--- src/rtl/spi_adc_pkg.sv ---
// Shared types and defaults for the SPI ADC reader: FSM state encoding, default
// timing parameters and the serial clock idle level.
package spi_adc_pkg;

    typedef enum logic [2:0] {
        ST_IDLE,
        ST_LEAD,
        ST_SHIFT,
        ST_TRAIL,
        ST_GAP
    } state_t;

    localparam int DEF_CLK_DIV     = 5;
    localparam int DEF_SAMPLE_BITS = 16;

    localparam logic SCLK_IDLE = 1'b1;

endpackage

--- src/rtl/spi_adc_master_tick.sv ---
// Half-period counter: counts 0..CLK_DIV-1 while enabled, ticks on the last count.
// Zero latency from count to tick; clr parks the count at 0 (no backpressure).
module spi_tick_gen
    import spi_adc_pkg::*;
#(
    parameter int CLK_DIV = DEF_CLK_DIV
) (
    input  logic clk,
    input  logic rst,
    input  logic clr,
    output logic tick,
    output logic phase_start
);

    localparam logic [3:0] LAST = 4'(CLK_DIV - 1);

    logic [3:0] cnt_q;
    logic [3:0] cnt_d;

    assign tick        = !clr && (cnt_q == LAST);
    assign phase_start = (cnt_q == 4'd0);

    always_comb begin
        cnt_d = cnt_q + 4'd1;
        if (clr || tick) begin
            cnt_d = 4'd0;
        end
    end

    always_ff @(posedge clk) begin
        if (rst) begin
            cnt_q <= 4'd0;
        end else begin
            cnt_q <= cnt_d;
        end
    end

endmodule

--- src/rtl/spi_adc_master.sv ---
// SPI ADC frame reader: nCS/SCLK sequencing, MSB-first capture, one-cycle sample strobe.
// Frame latency (2N+2)*D+1 cycles from start to strobe; start ignored while busy.
module spi_adc_master
    import spi_adc_pkg::*;
#(
    parameter int CLK_DIV     = DEF_CLK_DIV,
    parameter int SAMPLE_BITS = DEF_SAMPLE_BITS
) (
    input  logic                   sys_clk,
    input  logic                   rst,
    input  logic                   start,
    input  logic                   MISO,
    output logic                   nCS,
    output logic                   SCLK,
    output logic                   busy,
    output logic [SAMPLE_BITS-1:0] sample,
    output logic                   sample_valid
);

    localparam int BCW = $clog2(SAMPLE_BITS + 1);
    localparam logic [BCW-1:0] LAST_BIT = BCW'(SAMPLE_BITS - 1);

    state_t                 state_q, state_d;
    logic [BCW-1:0]         bit_cnt_q, bit_cnt_d;
    logic [SAMPLE_BITS-1:0] shreg_q, shreg_d;
    logic [SAMPLE_BITS-1:0] sample_q, sample_d;
    logic [SAMPLE_BITS:0]   shift_ext;
    logic [1:0]             miso_sync_q, miso_sync_d;
    logic                   ncs_q, ncs_d;
    logic                   sclk_q, sclk_d;
    logic                   busy_q, busy_d;
    logic                   valid_q, valid_d;
    logic                   cnt_clr, tick, phase_start;

    assign cnt_clr = (state_q == ST_IDLE);

    spi_tick_gen #(.CLK_DIV(CLK_DIV)) u_tick (
        .clk        (sys_clk),
        .rst        (rst),
        .clr        (cnt_clr),
        .tick       (tick),
        .phase_start(phase_start)
    );

    always_comb begin
        state_d     = state_q;
        bit_cnt_d   = bit_cnt_q;
        shreg_d     = shreg_q;
        sample_d    = sample_q;
        valid_d     = 1'b0;
        miso_sync_d = {miso_sync_q[0], MISO};
        shift_ext   = {shreg_q, miso_sync_q[1]};

        case (state_q)
            ST_IDLE: if (start) state_d = ST_LEAD;
            ST_LEAD: if (tick) state_d = ST_SHIFT;
            ST_SHIFT: begin
                // Capture one cycle after SCLK rises so a late slave edge still clears the synchronizer.
                if (sclk_q && phase_start) begin
                    shreg_d = shift_ext[SAMPLE_BITS-1:0];
                end
                if (tick && sclk_q) begin
                    if (bit_cnt_q == LAST_BIT) begin
                        state_d   = ST_TRAIL;
                        bit_cnt_d = '0;
                    end else begin
                        bit_cnt_d = bit_cnt_q + BCW'(1);
                    end
                end
            end
            ST_TRAIL: begin
                if (tick) begin
                    state_d  = ST_GAP;
                    sample_d = shreg_q;
                    valid_d  = 1'b1;
                end
            end
            ST_GAP:  if (tick) state_d = ST_IDLE;
            default: state_d = ST_IDLE;
        endcase

        ncs_d  = !(state_d inside {ST_LEAD, ST_SHIFT, ST_TRAIL});
        busy_d = (state_d != ST_IDLE);
        sclk_d = SCLK_IDLE;
        if (state_d == ST_SHIFT) begin
            sclk_d = (state_q != ST_SHIFT) ? 1'b0 : (tick ? !sclk_q : sclk_q);
        end
    end

    always_ff @(posedge sys_clk) begin
        if (rst) begin
            state_q     <= ST_IDLE;
            bit_cnt_q   <= '0;
            shreg_q     <= '0;
            sample_q    <= '0;
            miso_sync_q <= 2'b00;
            ncs_q       <= 1'b1;
            sclk_q      <= SCLK_IDLE;
            busy_q      <= 1'b0;
            valid_q     <= 1'b0;
        end else begin
            state_q     <= state_d;
            bit_cnt_q   <= bit_cnt_d;
            shreg_q     <= shreg_d;
            sample_q    <= sample_d;
            miso_sync_q <= miso_sync_d;
            ncs_q       <= ncs_d;
            sclk_q      <= sclk_d;
            busy_q      <= busy_d;
            valid_q     <= valid_d;
        end
    end

    assign nCS          = ncs_q;
    assign SCLK         = sclk_q;
    assign busy         = busy_q;
    assign sample       = sample_q;
    assign sample_valid = valid_q;

endmodule

--- config.mk ---
export PLATFORM = ihp-sg13g2
export DESIGN_NAME = spi_adc_master
export DESIGN_NICKNAME = d
export VERILOG_FILES = /design/src/rtl/spi_adc_pkg.sv /design/src/rtl/spi_adc_master_tick.sv /design/src/rtl/spi_adc_master.sv
export SDC_FILE = /design/constraint.sdc
export NUM_CORES = 1
export LEC_CHECK = 0
export CAP_MARGIN = 10
export CORE_ASPECT_RATIO = 0.9
export CORE_UTILIZATION = 30
export CTS_CLUSTER_SIZE = 7
export DETAILED_ROUTE_END_ITERATION = 8
export DONT_BUFFER_PORTS = 1
export GPL_ROUTABILITY_DRIVEN = 1
export SKIP_CTS_REPAIR_TIMING = 1
export SKIP_LAST_GASP = 1
export SLEW_MARGIN = 20
export SYNTH_ARGS = -nofsm -noshare
export SYNTH_HDL_FRONTEND = slang
export SYNTH_SLANG_ARGS = --single-unit
--- constraint.sdc ---
create_clock -name sys_clk -period 1.09 [get_ports sys_clk]
set_input_delay 0.109 -clock sys_clk [delete_from_list [all_inputs] [get_ports sys_clk]]
set_output_delay 0.109 -clock sys_clk [all_outputs]
set_load 0.1 [all_outputs]
---- Word-level counts from Yosys, hierarchy flattened ----
Cells that the tools add are included.
operators by class
  equality and inequality tests ........... 10
  $lt $le $gt $ge ......................... 0
  reduce and logical (&&, ||, !) cells .... 18
  add/sub/neg operators ................... 2
  muxes and demuxes ....................... 11
  multiply operators ...................... 0
  div/mod/pow operators ................... 0
  bitwise logic cells ..................... 2
  shifts and indexed selects .............. 0
operator list
  operator                                                                  number
  3-bit 2-to-1 mux                                                          6
  3-bit one-hot mux with 5 select lines                                     1
  3-bit by 2-bit equality test with 1-bit output (second input constant)    4
  3-bit by 1-bit equality test with 1-bit output (second input constant)    2
  2-bit AND reduction                                                       3
  3-bit nonzero test                                                        2
  2-bit OR reduction                                                        3
  5-bit by 1-bit adder with 5-bit output (second input constant)            1
  5-bit by 4-bit equality test with 1-bit output (second input constant)    1
  5-bit 2-to-1 mux                                                          1
  4-bit by 1-bit adder with 4-bit output (second input constant)            1
  4-bit by 3-bit equality test with 1-bit output (second input constant)    1
  4-bit logical NOT                                                         1
  3-bit equality test (second input constant)                               1
  1-bit logical AND                                                         3
  1-bit logical NOT                                                         3
  3-bit logical NOT                                                         1
  1-bit 2-to-1 mux                                                          3
  3-bit by 2-bit inequality test with 1-bit output (second input constant)  1
  1-bit NOT                                                                 2
  2-bit nonzero test                                                        1
  1-bit logical OR                                                          1
storage, ports and cells
  bits in read-only memories .............. 0
  output and inout bits ................... 20
  latch bits .............................. 0
  memories kept ........................... 0
  bits in writable memories ............... 0
  bits in registers ....................... 50

---- Longest topological paths before layout ----
Gate-level depths: netlist of the first run.
  depth after elaboration ................. 9
  depth in mapped cells ................... 7

---- Hierarchy ----
Synthesis of the first run repeated with hierarchy kept, for this count alone.
unflattened totals
  cells, all modules ...................... 228
  area total of the unflattened synthesis .. 4211.1 um^2
modules (own cells, without submodules)
  module          instances  cells an instance  area each (um^2)
  spi_adc_master  1          206                3844.6
  spi_tick_gen    1          22                 366.5

---- Worst setup path after synthesis of the first run ----
OpenSTA, ideal clock, no wires.
  path kind ............................... register to register
  start point ............................. reg sclk_q (netlist: SCLK)
  end point ............................... reg shreg_q[15]
  arrival ................................. 1.157 ns
  setup slack ............................. -0.194 ns
  clock period less this slack ............ 1.284 ns
  setup time .............................. 0.127 ns
  path buffers ............................ 1
  stages on the path, launching flop included .. 6
  data required time ...................... 0.963 ns
  cells stage by stage .................... dfrbpq_1 nand2_2 nor4_2 buf_8 nand2_2 a21oi_2
between the ends
  longest elaborated chain between the ends .. 2
ends and longest elaborated chain
  element                               RTL line               source
  start, declared                       spi_adc_master.sv:30   logic sclk_q, sclk_d;
  start signal, assigned                spi_adc_master.sv:108  sclk_q <= sclk_d;
  1-bit logical AND                     spi_adc_master.sv:59   if (sclk_q && phase_start) begin
  2-bit AND reduction (no source line)  --
  end signal, assigned                  spi_adc_master.sv:104  shreg_q <= shreg_d;
  end, declared                         spi_adc_master.sv:25   logic [SAMPLE_BITS-1:0] shreg_q, shreg_d;
No other way between the ends.
A chain may end at the register's enable or synchronous reset.

---- Worst setup path after layout of the first run ----
  start point ............................. reg u_tick.cnt_q[3]
  end point ............................... reg bit_cnt_q[2]
between the ends
  longest elaborated chain between the ends .. 4
ends and longest elaborated chain
  element                                         RTL line                   source
  start, declared                                 spi_adc_master_tick.sv:17  logic [3:0] cnt_q;
  start signal, assigned                          spi_adc_master_tick.sv:34  cnt_q <= cnt_d;
  4-bit by 3-bit equality test with 1-bit output  spi_adc_master_tick.sv:20  assign tick = !clr && (cnt_q == LAST);
  1-bit logical AND                               spi_adc_master_tick.sv:20
  1-bit logical AND                               spi_adc_master.sv:62       if (tick && sclk_q) begin
  2-bit AND reduction (no source line)            --
  end signal, assigned                            spi_adc_master.sv:103      bit_cnt_q <= bit_cnt_d;
  end, declared                                   spi_adc_master.sv:24       logic [BCW-1:0] bit_cnt_q, bit_cnt_d;
No other way between the ends.

==> Implementation_results.wiki, run 1 <==
{| class="wikitable"
! Metric !! Value
|-
| Clock transition at the registers of the reported paths || 50 ps
|-
| Timing-limited maximum frequency || between 0.9 and 1 GHz
|-
| Drt first pass iters || 4
|-
| Crit path launch type || flop
|-
| Global-route total usage across every layer || between 3 and 4%
|-
| Area growth from synthesis to layout || 19.28%
|-
| Internal power || between 2 and 3 mW
|-
| Worst rel slew slack || around 83%
|-
| Global-route wire length before repair || about 9700 um
|-
| Yosys warns || 1
|-
| Number of design rule violations left after detail routing || 0
|-
| Pins over their fanout limit || 0
|-
| Most instantiated cells after synthesis || sg13g2_nand2_1 (58), sg13g2_dfrbpq_1 (50), sg13g2_a21oi_1 (24)
|-
| Sum of internal, switching and leakage power || around 3.3 mW
|-
| Maximum clock skew at final layout || roughly 4.5 ps
|-
| Total via count after detailed routing || 1580
|-
| Die height || ~150 um
|-
| Seq pwr share || roughly 76%
|-
| Post-synth cell types || 32
|-
| Least setup slack across all paths after layout || 6.372 ps
|-
| Switching power as a share of total power || 14.23%
|-
| Leakage || between 500 and 600 nW
|-
| Data arrival, critical path || 1210 ps
|-
| Post-Syn Instances || roughly 220
|-
| Number of slew-limit violations in the final report || 0
|-
| Unrepaired setup endpoints after global routing || true
|-
| Share of the core filled with cells || 37.63%
|-
| Number of antenna violations at the first check in global routing || 0
|-
| Share of cells above drive strength 1 || 16.93%
|-
| Largest delay contributor family on the critical path || simple AND/OR/NAND/NOR gates
|-
| Post-synthesis register bit count || 50
|-
| Slew @ Worst Pin || between 400 and 500 ps
|-
| Final setup violating endpoints || 0
|-
| Fraction of power consumed by the clock network || between 20% and 30%
|-
| CTS tree || built
|-
| Number of antenna diodes || 0
|-
| Routed vias/inst || around 5.0
|-
| Total number of tap cells || 0
|-
| Combined buffer and inverter count along the critical path || 1
|-
| Leading post-synthesis cells by cell area || sg13g2_dfrbpq_1 (60%), sg13g2_nand2_1 (10%), sg13g2_a21oi_1 (5.3%), sg13g2_a21oi_2 (3.5%), sg13g2_nand2_2 (2.9%)
|-
| Number of instances on the worst hold path || 1
|-
| Port Buffer Count || 0
|-
| Initial Utilization || 31.54%
|-
| Count of nets left with antenna violations after detail routing || 0
|-
| Top cell type's share of synthesized area || approximately three fifths
|-
| Routed WL per cell || 19.00 um
|-
| Clock latency of the later-clocked register in the worst-skew pair || ~240 ps
|-
| Count of max-cap constraint violations || 0
|-
| Prevailing post-synth register cell || sg13g2_dfrbpq_1
|-
| Clock sink total || 50
|-
| Weighted congestion at the end of routability-driven global placement || roughly 0.46
|-
| Levels on crit path || 6
|-
| Die Width || ~160 um
|-
| Result of the run || finished with violations
|-
| Fraction of the yosys area taken by sequential cells || ~60%
|-
| Maximum buffer depth of the clock tree || 2
|-
| Root buf cell || sg13g2_buf_4
|-
| Core Box Area || roughly 13000 um^2
|-
| Cell type contributing the most total cell area after synthesis || sg13g2_dfrbpq_1
|-
| Share of the clock period used by the worst path after layout || 99.42%
|-
| Via count of the first global-routing pass || roughly 1700
|-
| Type of the worst setup path || flop to flop
|-
| Violation count after the first detailed-route iteration || between 80 and 90
|-
| Total global routing overflow || 0
|-
| Cells along the critical path || or3_2 -> nor4_2 -> buf_1 -> and3_1 -> xnor2_1 -> nor2_1
|-
| Largest net degree at the start of global routing || 46
|-
| Crit end category || flop
|-
| Dpl ws || about 5.5 ps
|-
| Final hold violation count || 40
|-
| Accumulated negative setup slack || 0 ps
|-
| Ports placed on the boundary || 24
|-
| Most repeated cell in the gate-level netlist after synthesis || sg13g2_nand2_1
|-
| Peak VDD IR || 9.956 mV
|-
| Time the worst path needs with I/O delays and setup || ~1100 ps
|-
| Min-Delay Path Class || input pin to flop
|-
| Total length of routed wires || slightly above 6000 um
|-
| Switching power summed over all nets || 0.4684 mW
|-
| Master of the slowest instance on the critical path || sg13g2_or3_2
|-
| HPWL Detailed || approximately 4400 um
|-
| Required time of the critical path || about 1200 ps
|-
| Smallest hold slack || -78.75 ps
|-
| TritonCTS buffer count || 9
|-
| Mean cell area of the mapped netlist || 18.48 um^2
|-
| Die area || between 20000 and 25000 um^2
|-
| Std cell rows || 28
|-
| Summed instance area of the synthesized netlist || just over 4000 um^2
|-
| Number of nets in the layout || ~320
|-
| Cell depth of the worst flop-to-flop path || 6
|-
| Clock H-tree levels || 3
|-
| Power per standard cell area || around 670 nW/um^2
|-
| Maximum fanout encountered on the critical timing path || 4
|-
| Violations in the final reports || hold timing
|-
| Worst stage delay on the critical path || roughly 200 ps
|-
| Comb power frac || 1.9%
|}
through the flow:
stage	cells	hold WS, ps	cell area, um^2
2_1_floorplan	271	199.1	4474
3_3_place_gp	296	186.6	4603
3_5_place_dp	296	184.4	4603
4_1_cts	311	-80.28	4766
5_1_grt	319	-98.06	4893
6_report	319	-78.75	4893
power groups by stage:
| stage | clock, mW | combinational, mW | sequential (mW) |
|---|---|---|---|
| floorplan | 0 | 0.0557 | 2.54 |
| global placement | 0 | 0.0541 | 2.54 |
| detailed placement | 0 | 0.0548 | 2.54 |
| CTS | 0.763 | 0.0550 | 2.50 |
| global route | 0.838 | 0.0720 | 2.50 |
| finish | 0.721 | 0.0622 | 2.51 |
routing by layer:
metal / vias up / wire (um) / GRT usage (%)
Metal2: 661 / 3311 / 8.391
Metal5: - / 0 / 0
Metal4: 0 / 33 / 0
Metal1: 910 / - / -
Metal3: 9 / 2718 / 6.654
cell families after synthesis:
family / share of synthesized area (%)
buf+inv: 3.892
flops: 59.71
simple gates: 23.35
compound gates: 9.685
other cells: 0.1769
xor+xnor: 3.184
final timing paths:
path | start | end | slack (ps)
max reg2reg | u_tick.cnt_q[3] | bit_cnt_q[2] | 6
min | rst | miso_sync_q[0] | -80
max | u_tick.cnt_q[3] | bit_cnt_q[2] | 6
min reg2reg | miso_sync_q[1] | shreg_q[0] | 280
layout by cell type (no fill, tap or decap), types with 7 or more instances in the layout:
cell             instances
sg13g2_inv_1             8
sg13g2_nand2_2          12
sg13g2_xnor2_1           7
sg13g2_nand2_1          57
sg13g2_a21oi_1          24
sg13g2_dfrbpq_1         48
sg13g2_buf_4            16
sg13g2_buf_1            31
sg13g2_tiehi            50
sg13g2_a21oi_2          10
sg13g2_nor2_1           13
final cells by class:
| cell class | count | area, um^2 |
|---|---|---|
| Fill cell | 849 | 8112 |
| Sequential cell | 50 | 2453 |
| Multi-Input combinational cell | 156 | 1490 |
| Timing Repair Buffer | 46 | 413.7 |
| Tie cell | 50 | 362.9 |
| Clock buffer | 9 | 130.6 |
| Clock inverter | 6 | 32.66 |
| Inverter | 2 | 10.89 |
state kept, by name (all words and copies together) (netlist names):
signal,count
sample,16
shreg_q,16
bit_cnt_q,5
u_tick.cnt_q,4
state_q,3
miso_sync_q,2
SCLK,1
busy,1
nCS,1
sample_valid,1
No activity file was read; power rests on OpenSTA's default activity.
==> inputs of run 2 (changes only) <==
Clock period 1.09 ns to 1.3 ns, I/O delays scaled along.
==> run 2 against run 1 <==
  * The run ends with fanout limit unresolved
  * Sequential cell count is the same
  * Die area did not move
  * Fmax is 10% lower
  * Core utilization is 1.0 points lower
  * Critical endpoint is now bit_cnt_q[3]
  * Largest cell class unchanged
==> Implementation_results.wiki, run 2 (synthesis gave the netlist of run 1 again) <==
{| class="wikitable"
! Metric !! Value
|-
| Die Width || 158.3 um (unchanged)
|-
| Die height || 145.9 um (unchanged)
|-
| Cells along the critical path || or3_2 -> nor4_2 -> nand4_1 -> xor2_1 -> nor2_1 (was or3_2 -> nor4_2 -> buf_1 -> and3_1 -> xnor2_1 -> nor2_1)
|-
| Ports placed on the boundary || 24 (unchanged)
|-
| Start of the worst register-to-register path || u_tick.cnt_q[0] (was u_tick.cnt_q[3])
|-
| Violations in the final reports || fanout limit (was hold timing)
|-
| Pins over their fanout limit || 1 (was 0)
|-
| TritonCTS buffer count || 9 (unchanged)
|-
| Length of routed Metal3 wiring || 2523 um (was 2718 um)
|-
| Clock H-tree levels || 3 (unchanged)
|-
| Maximum fanout encountered on the critical timing path || 6 (was 4)
|-
| Final hold violation count || 0 (was 40)
|-
| Data arrival, critical path || 1330 ps (was 1210 ps)
|-
| Register cell area after layout || 2449 um^2 (was 2453 um^2)
|-
| Number of antenna violations at the first check in global routing || 0 (unchanged)
|-
| Unrepaired setup endpoints after global routing || false (was true)
|-
| Count of nets left with antenna violations after detail routing || 0 (unchanged)
|-
| Slew @ Worst Pin || 442.2 ps (was 425.7 ps)
|-
| Violation count after the first detailed-route iteration || 66 (was 88)
|-
| Required time of the critical path || 1420 ps (was 1210 ps)
|-
| Number of instances on the worst hold path || 2 (was 1)
|-
| Reg2Reg Capture Point || bit_cnt_q[3] (was bit_cnt_q[2])
|-
| Worst rel slew slack || 82.36% (was 83.02%)
|-
| Number of nets in the layout || 304 (was 319)
|-
| Final setup violating endpoints || 0 (unchanged)
|-
| Flop-to-flop setup slack || 90 ps (was 6 ps)
|-
| Std cell rows || 28 (unchanged)
|-
| Count of max-cap constraint violations || 0 (unchanged)
|-
| Crit end category || flop (unchanged)
|-
| Maximum clock skew at final layout || 6.978 ps (was 4.539 ps)
|-
| Clock transition at the registers of the reported paths || 50 ps (about the same)
|-
| Port Buffer Count || 0 (unchanged)
|-
| Crit path launch type || flop (unchanged)
|-
| Type of the worst setup path || flop to flop (unchanged)
|-
| Number of design rule violations left after detail routing || 0 (unchanged)
|-
| Timing-limited maximum frequency || 0.8274 GHz (was 0.9228 GHz)
|-
| Share of cells above drive strength 1 || 14.14% (was 16.93%)
|-
| Routed vias/inst || 5.026 (was 4.953)
|-
| Global-route total usage across every layer || 3.732% (was 3.728%)
|-
| Total number of tap cells || 0 (unchanged)
|-
| Total via count after detailed routing || 1528 (was 1580)
|-
| Accumulated negative setup slack || 0 ps (unchanged)
|-
| Number of slew-limit violations in the final report || 0 (unchanged)
|-
| Total global routing overflow || 0 (unchanged)
|-
| Largest net degree at the start of global routing || 46 (unchanged)
|-
| Power per standard cell area || 583.9 nW/um^2 (was 672.4 nW/um^2)
|-
| Root buf cell || sg13g2_buf_4 (unchanged)
|-
| Leakage || 524.1 nW (was 519.9 nW)
|-
| Clock sink total || 50 (unchanged)
|-
| Peak VDD IR || 11.48 mV (was 9.956 mV)
|-
| Hold endpoint || u_tick.cnt_q[3] (was miso_sync_q[0])
|-
| Total area of multi-input combinational cells || 1486 um^2 (was 1490 um^2)
|-
| Number of antenna diodes || 0 (unchanged)
|-
| Via count of the first global-routing pass || 1591 (was 1689)
|-
| Metal2 Wirelength || 3627 um (was 3311 um)
|-
| Time the worst path needs with I/O delays and setup || 1209 ps (was 1084 ps)
|-
| Startpoint of the most critical hold path || rst (unchanged)
|-
| Weighted congestion at the end of routability-driven global placement || 0.4613 (was 0.4586)
|-
| Die area || 23100 um^2 (unchanged)
|-
| Worst stage delay on the critical path || 240 ps (was 200 ps)
|-
| Initial Utilization || 31.54% (unchanged)
|-
| CTS tree || built (unchanged)
|-
| Number of filler instances in the final layout || 860 (was 849)
|-
| Min-Delay Path Class || input pin to flop (unchanged)
|-
| Largest delay contributor family on the critical path || simple AND/OR/NAND/NOR gates (unchanged)
|-
| Area growth from synthesis to layout || 16.10% (was 19.28%)
|-
| Most common cell after layout, fill and taps aside || sg13g2_nand2_1 (unchanged)
|-
| Clock latency of the later-clocked register in the worst-skew pair || 240 ps (about the same)
|-
| Routed WL per cell || 20.34 um (was 19.00 um)
|-
| Sum of internal, switching and leakage power || 2.781 mW (was 3.290 mW)
|-
| Master of the slowest instance on the critical path || sg13g2_dfrbpq_1 (was sg13g2_or3_2)
|-
| HPWL Detailed || 4401 um (was 4354 um)
|-
| Maximum buffer depth of the clock tree || 2 (unchanged)
|-
| Core Box Area || 13010 um^2 (unchanged)
|-
| Global-route wire length before repair || 9540 um (was 9691 um)
|-
| Most frequent cells in the layout || sg13g2_nand2_1 (58), sg13g2_dfrbpq_1 (50), sg13g2_tiehi (50), sg13g2_a21oi_1 (24), sg13g2_buf_1 (23) (was sg13g2_nand2_1 (57), sg13g2_tiehi (50), sg13g2_dfrbpq_1 (48), sg13g2_buf_1 (31), sg13g2_a21oi_1 (24))
|-
| Cell depth of the worst flop-to-flop path || 5 (was 6)
|-
| Result of the run || finished with violations (unchanged)
|-
| Total length of routed wires || 6182 um (was 6062 um)
|-
| Combined buffer and inverter count along the critical path || 0 (was 1)
|-
| Sum of Metal4 wire segment lengths after detailed routing || 31 um (was 33 um)
|-
| Share of the clock period used by the worst path after layout || 92.96% (was 99.42%)
|-
| Drt first pass iters || 4 (unchanged)
|}
[run 2: cell types whose count changed in the layout (fill, tap and decap cells not counted)]
cell             delta
sg13g2_dfrbpq_1     +2
sg13g2_nand2_1      +1
sg13g2_and3_2       -1
sg13g2_buf_1        -8
sg13g2_dfrbpq_2     -2
sg13g2_buf_16       +1
sg13g2_nand2_2      -1
sg13g2_and3_1       +1
sg13g2_buf_4        -7
sg13g2_buf_2        -1
[run 2: cell type report]
class	count	share of cell area, %
repair buffers	31	6.095
tie cells	50	7.619
inverters	2	0.2286
flip-flops and latches	50	51.43
clock buffers	9	2.743
multi-input cells	156	31.20
clock inverters	6	0.6857
[run 2: how the worst max path moves through the flow]
stage | end | slack (ps) | depth (start not counted) | start
after floorplan | shreg_q[15] | 20 | 5 | SCLK
after global placement | sample[7] | 120 | 6 | u_tick.cnt_q[0]
after detailed placement | sample[1] | 90 | 6 | u_tick.cnt_q[0]
after CTS | sample[1] | 70 | 6 | u_tick.cnt_q[0]
after global routing | bit_cnt_q[3] | 10 | 5 | u_tick.cnt_q[0]
final | bit_cnt_q[3] | 90 | 5 | u_tick.cnt_q[0]
[run 2: stage by stage]
stage	cells	hold slack, ps	util [%]	cell area [um^2]	setup WS (ps)
final	304	17.01	36.62	4763	91.46
after CTS	299	-67.41	35.85	4663	73.57
after global placement	284	205.2	34.60	4500	117.1
after floorplan	271	220.1	-	4458	16.08
after global routing	304	1.651	36.62	4763	10.21
after detailed placement	284	199.3	34.60	4500	94.68
[run 2: report_power, final]
group / internal [mW] / switching [mW]
clock: 0.269 / 0.344
combinational: 0.0201 / 0.0440
sequential: 2.08 / 0.0242
total: 2.37 / 0.412
[run 2: routing by layer]
metal / share of wire, % / up-vias / global-route usage (%)
Metal5: 0 / - / 0
Metal4: 0.50 / 0 / 0
Metal3: 41 / 6 / 6.127
Metal2: 59 / 639 / 9.060
Metal1: - / 883 / -
==> inputs of run 3 (changes only) <==
Settings changed: CORE_ASPECT_RATIO 0.9 to 0.7.
==> run 3 against run 2 <==
  * The run now ends clean
  * Worst setup slack better by 20 ps
  * Die area is 0.51% higher
  * Worst hold slack worse by 12 ps
  * Non-clock buffer count is 1 lower
  * Clock-buffer cell count stayed put
  * Fmax is 1.7% higher
  * Sequential power hardly changed
  * Combinational power is 32% lower
  * Final cell count is 0.33% lower
  * First-iteration DRC count is 1.5% lower
  * Critical path type unchanged
  * Largest power group unchanged
==> Implementation_results.wiki, run 3 (synthesis gave the netlist of run 1 again) <==
{| class="wikitable"
! Metric !! Value
|-
| Number of nets in the layout || 303 (was 304)
|-
| Accumulated negative setup slack || 0 ps (unchanged)
|-
| Clock sink total || 50 (unchanged)
|-
| HPWL Detailed || 4507 um (was 4401 um)
|-
| Number of antenna diodes || 0 (unchanged)
|-
| Most frequent cells in the layout || sg13g2_nand2_1 (58), sg13g2_dfrbpq_1 (50), sg13g2_tiehi (50), sg13g2_buf_1 (29), sg13g2_a21oi_1 (24) (was sg13g2_nand2_1 (58), sg13g2_dfrbpq_1 (50), sg13g2_tiehi (50), sg13g2_a21oi_1 (24), sg13g2_buf_1 (23))
|-
| Dpl ws || 112.8 ps (was 94.68 ps)
|-
| Maximum fanout encountered on the critical timing path || 7 (was 6)
|-
| Pins over their fanout limit || 0 (was 1)
|-
| Violation count after the first detailed-route iteration || 65 (was 66)
|-
| TritonCTS buffer count || 9 (unchanged)
|-
| Slew @ Worst Pin || 445.8 ps (was 442.2 ps)
|-
| Final setup violating endpoints || 0 (unchanged)
|-
| Length of routed Metal3 wiring || 2813 um (was 2523 um)
|-
| Count of nets left with antenna violations after detail routing || 0 (unchanged)
|-
| Leakage || 538.2 nW (was 524.1 nW)
|-
| Min-Delay Path Class || input pin to flop (unchanged)
|-
| Share of the clock period used by the worst path after layout || 91.42% (was 92.96%)
|-
| Maximum clock skew at final layout || 2.592 ps (was 6.978 ps)
|-
| Initial Utilization || 31.19% (was 31.54%)
|-
| Cells along the critical path || or3_2 -> nor2_2 -> nand3_1 -> buf_1 -> nand2_1 -> a21oi_1 (was or3_2 -> nor4_2 -> nand4_1 -> xor2_1 -> nor2_1)
|-
| Cell depth of the worst flop-to-flop path || 6 (was 5)
|-
| Number of design rule violations left after detail routing || 0 (unchanged)
|-
| Sum of internal, switching and leakage power || 3.062 mW (was 2.781 mW)
|-
| Number of antenna violations at the first check in global routing || 0 (unchanged)
|-
| Routed WL per cell || 20.12 um (was 20.34 um)
|-
| Drt first pass iters || 4 (unchanged)
|-
| Clock transition at the registers of the reported paths || 30 ps (was 50 ps)
|-
| Die area || 23210 um^2 (was 23100 um^2)
|-
| Master of the slowest instance on the critical path || sg13g2_or3_2 (was sg13g2_dfrbpq_1)
|-
| Required time of the critical path || 1350 ps (was 1420 ps)
|-
| Time the worst path needs with I/O delays and setup || 1188 ps (was 1209 ps)
|-
| Ports placed on the boundary || 24 (unchanged)
|-
| Clock H-tree levels || 3 (unchanged)
|-
| Metal2 Wirelength || 3220 um (was 3627 um)
|-
| CTS tree || built (unchanged)
|-
| Total length of routed wires || 6095 um (was 6182 um)
|-
| Total via count after detailed routing || 1588 (was 1528)
|-
| Number of slew-limit violations in the final report || 0 (unchanged)
|-
| Die height || 132.8 um (was 145.9 um)
|-
| Crit path launch type || flop (unchanged)
|-
| Routed vias/inst || 5.241 (was 5.026)
|-
| Total global routing overflow || 0 (unchanged)
|-
| Number of instances on the worst hold path || 1 (was 2)
|-
| Number of filler instances in the final layout || 847 (was 860)
|-
| Type of the worst setup path || flop to flop (unchanged)
|-
| Least setup slack across all paths after layout || 111.6 ps (was 91.46 ps)
|-
| Global-route total usage across every layer || 3.764% (was 3.732%)
|-
| Worst stage delay on the critical path || 230 ps (was 240 ps)
|-
| Count of max-cap constraint violations || 0 (unchanged)
|-
| Data arrival, critical path || 1240 ps (was 1330 ps)
|-
| Port Buffer Count || 0 (unchanged)
|-
| Clock latency of the later-clocked register in the worst-skew pair || 170 ps (was 240 ps)
|-
| Share of cells above drive strength 1 || 12.87% (was 14.14%)
|-
| Cell count after placement || 288 (was 284)
|-
| Sum of Metal4 wire segment lengths after detailed routing || 50 um (was 31 um)
|-
| Maximum buffer depth of the clock tree || 2 (unchanged)
|-
| Core Box Area || 13150 um^2 (was 13010 um^2)
|-
| Std cell rows || 25 (was 28)
|-
| Smallest hold slack || 4.811 ps (was 17.01 ps)
|-
| Power per standard cell area || 641.4 nW/um^2 (was 583.9 nW/um^2)
|-
| Root buf cell || sg13g2_buf_8 (was sg13g2_buf_4)
|-
| Most common cell after layout, fill and taps aside || sg13g2_nand2_1 (unchanged)
|-
| Weighted congestion at the end of routability-driven global placement || 0.4533 (was 0.4613)
|-
| Largest net degree at the start of global routing || 46 (unchanged)
|-
| Final cell count without fillers || 303 (was 304)
|-
| Crit end category || flop (unchanged)
|-
| Via count of the first global-routing pass || 1682 (was 1591)
|-
| Unrepaired setup endpoints after global routing || false (unchanged)
|-
| Result of the run || finished, final reports clean (was finished with violations)
|-
| Global-route wire length before repair || 9864 um (was 9540 um)
|-
| Worst rel slew slack || 82.22% (was 82.36%)
|-
| Final hold violation count || 0 (unchanged)
|-
| Die Width || 174.8 um (was 158.3 um)
|-
| Area growth from synthesis to layout || 16.36% (was 16.10%)
|-
| Timing-limited maximum frequency || 0.8414 GHz (was 0.8274 GHz)
|-
| Total number of tap cells || 0 (unchanged)
|-
| Peak VDD IR || 7.525 mV (was 11.48 mV)
|}
## run 3: layer usage
layer / up-vias / part of all wire, % / track usage (%)
Metal5: - / 0.18 / 0
Metal4: 2 / 0.82 / 0
Metal3: 12 / 46 / 6.469
Metal2: 690 / 53 / 8.861
Metal1: 884 / - / -
## run 3: cell type report
class                   count  area [um^2]  share of cell area, %
clock buffers               9        212.3                  4.447
inverters                   2        10.89                 0.2280
multi-input cells         156         1486                  31.13
clock inverters             6        32.66                 0.6841
repair buffers             30        219.5                  4.599
flip-flops and latches     50         2449                  51.31
tie cells                  50        362.9                  7.602
## run 3: worst paths after layout
path	start	end	slack [ps]
max	u_tick.cnt_q[1]	sample[1]	110
min	rst	shreg_q[0]	5
min reg2reg	miso_sync_q[0]	miso_sync_q[1]	250
max reg2reg	u_tick.cnt_q[1]	sample[1]	110
## run 3: worst max-delay path: cells and delay by family (launching register included)
family          cells  cell delay, ps
buf+inv             1             200
simple gates        4             600
flops               1             210
compound gates      1              60
## run 3: metrics by stage
stage                     area, um^2  util [%]
after floorplan                 4458         -
after global placement          4529     34.43
after detailed placement        4529     34.43
after CTS                       4774     36.29
after global routing            4774     36.29
final                           4774     36.29
## run 3: where the power goes
group	switching, mW	internal, mW
Clock	0.383	0.523
Combinational	0.0318	0.0115
Sequential	0.0228	2.09
Total	0.437	2.62
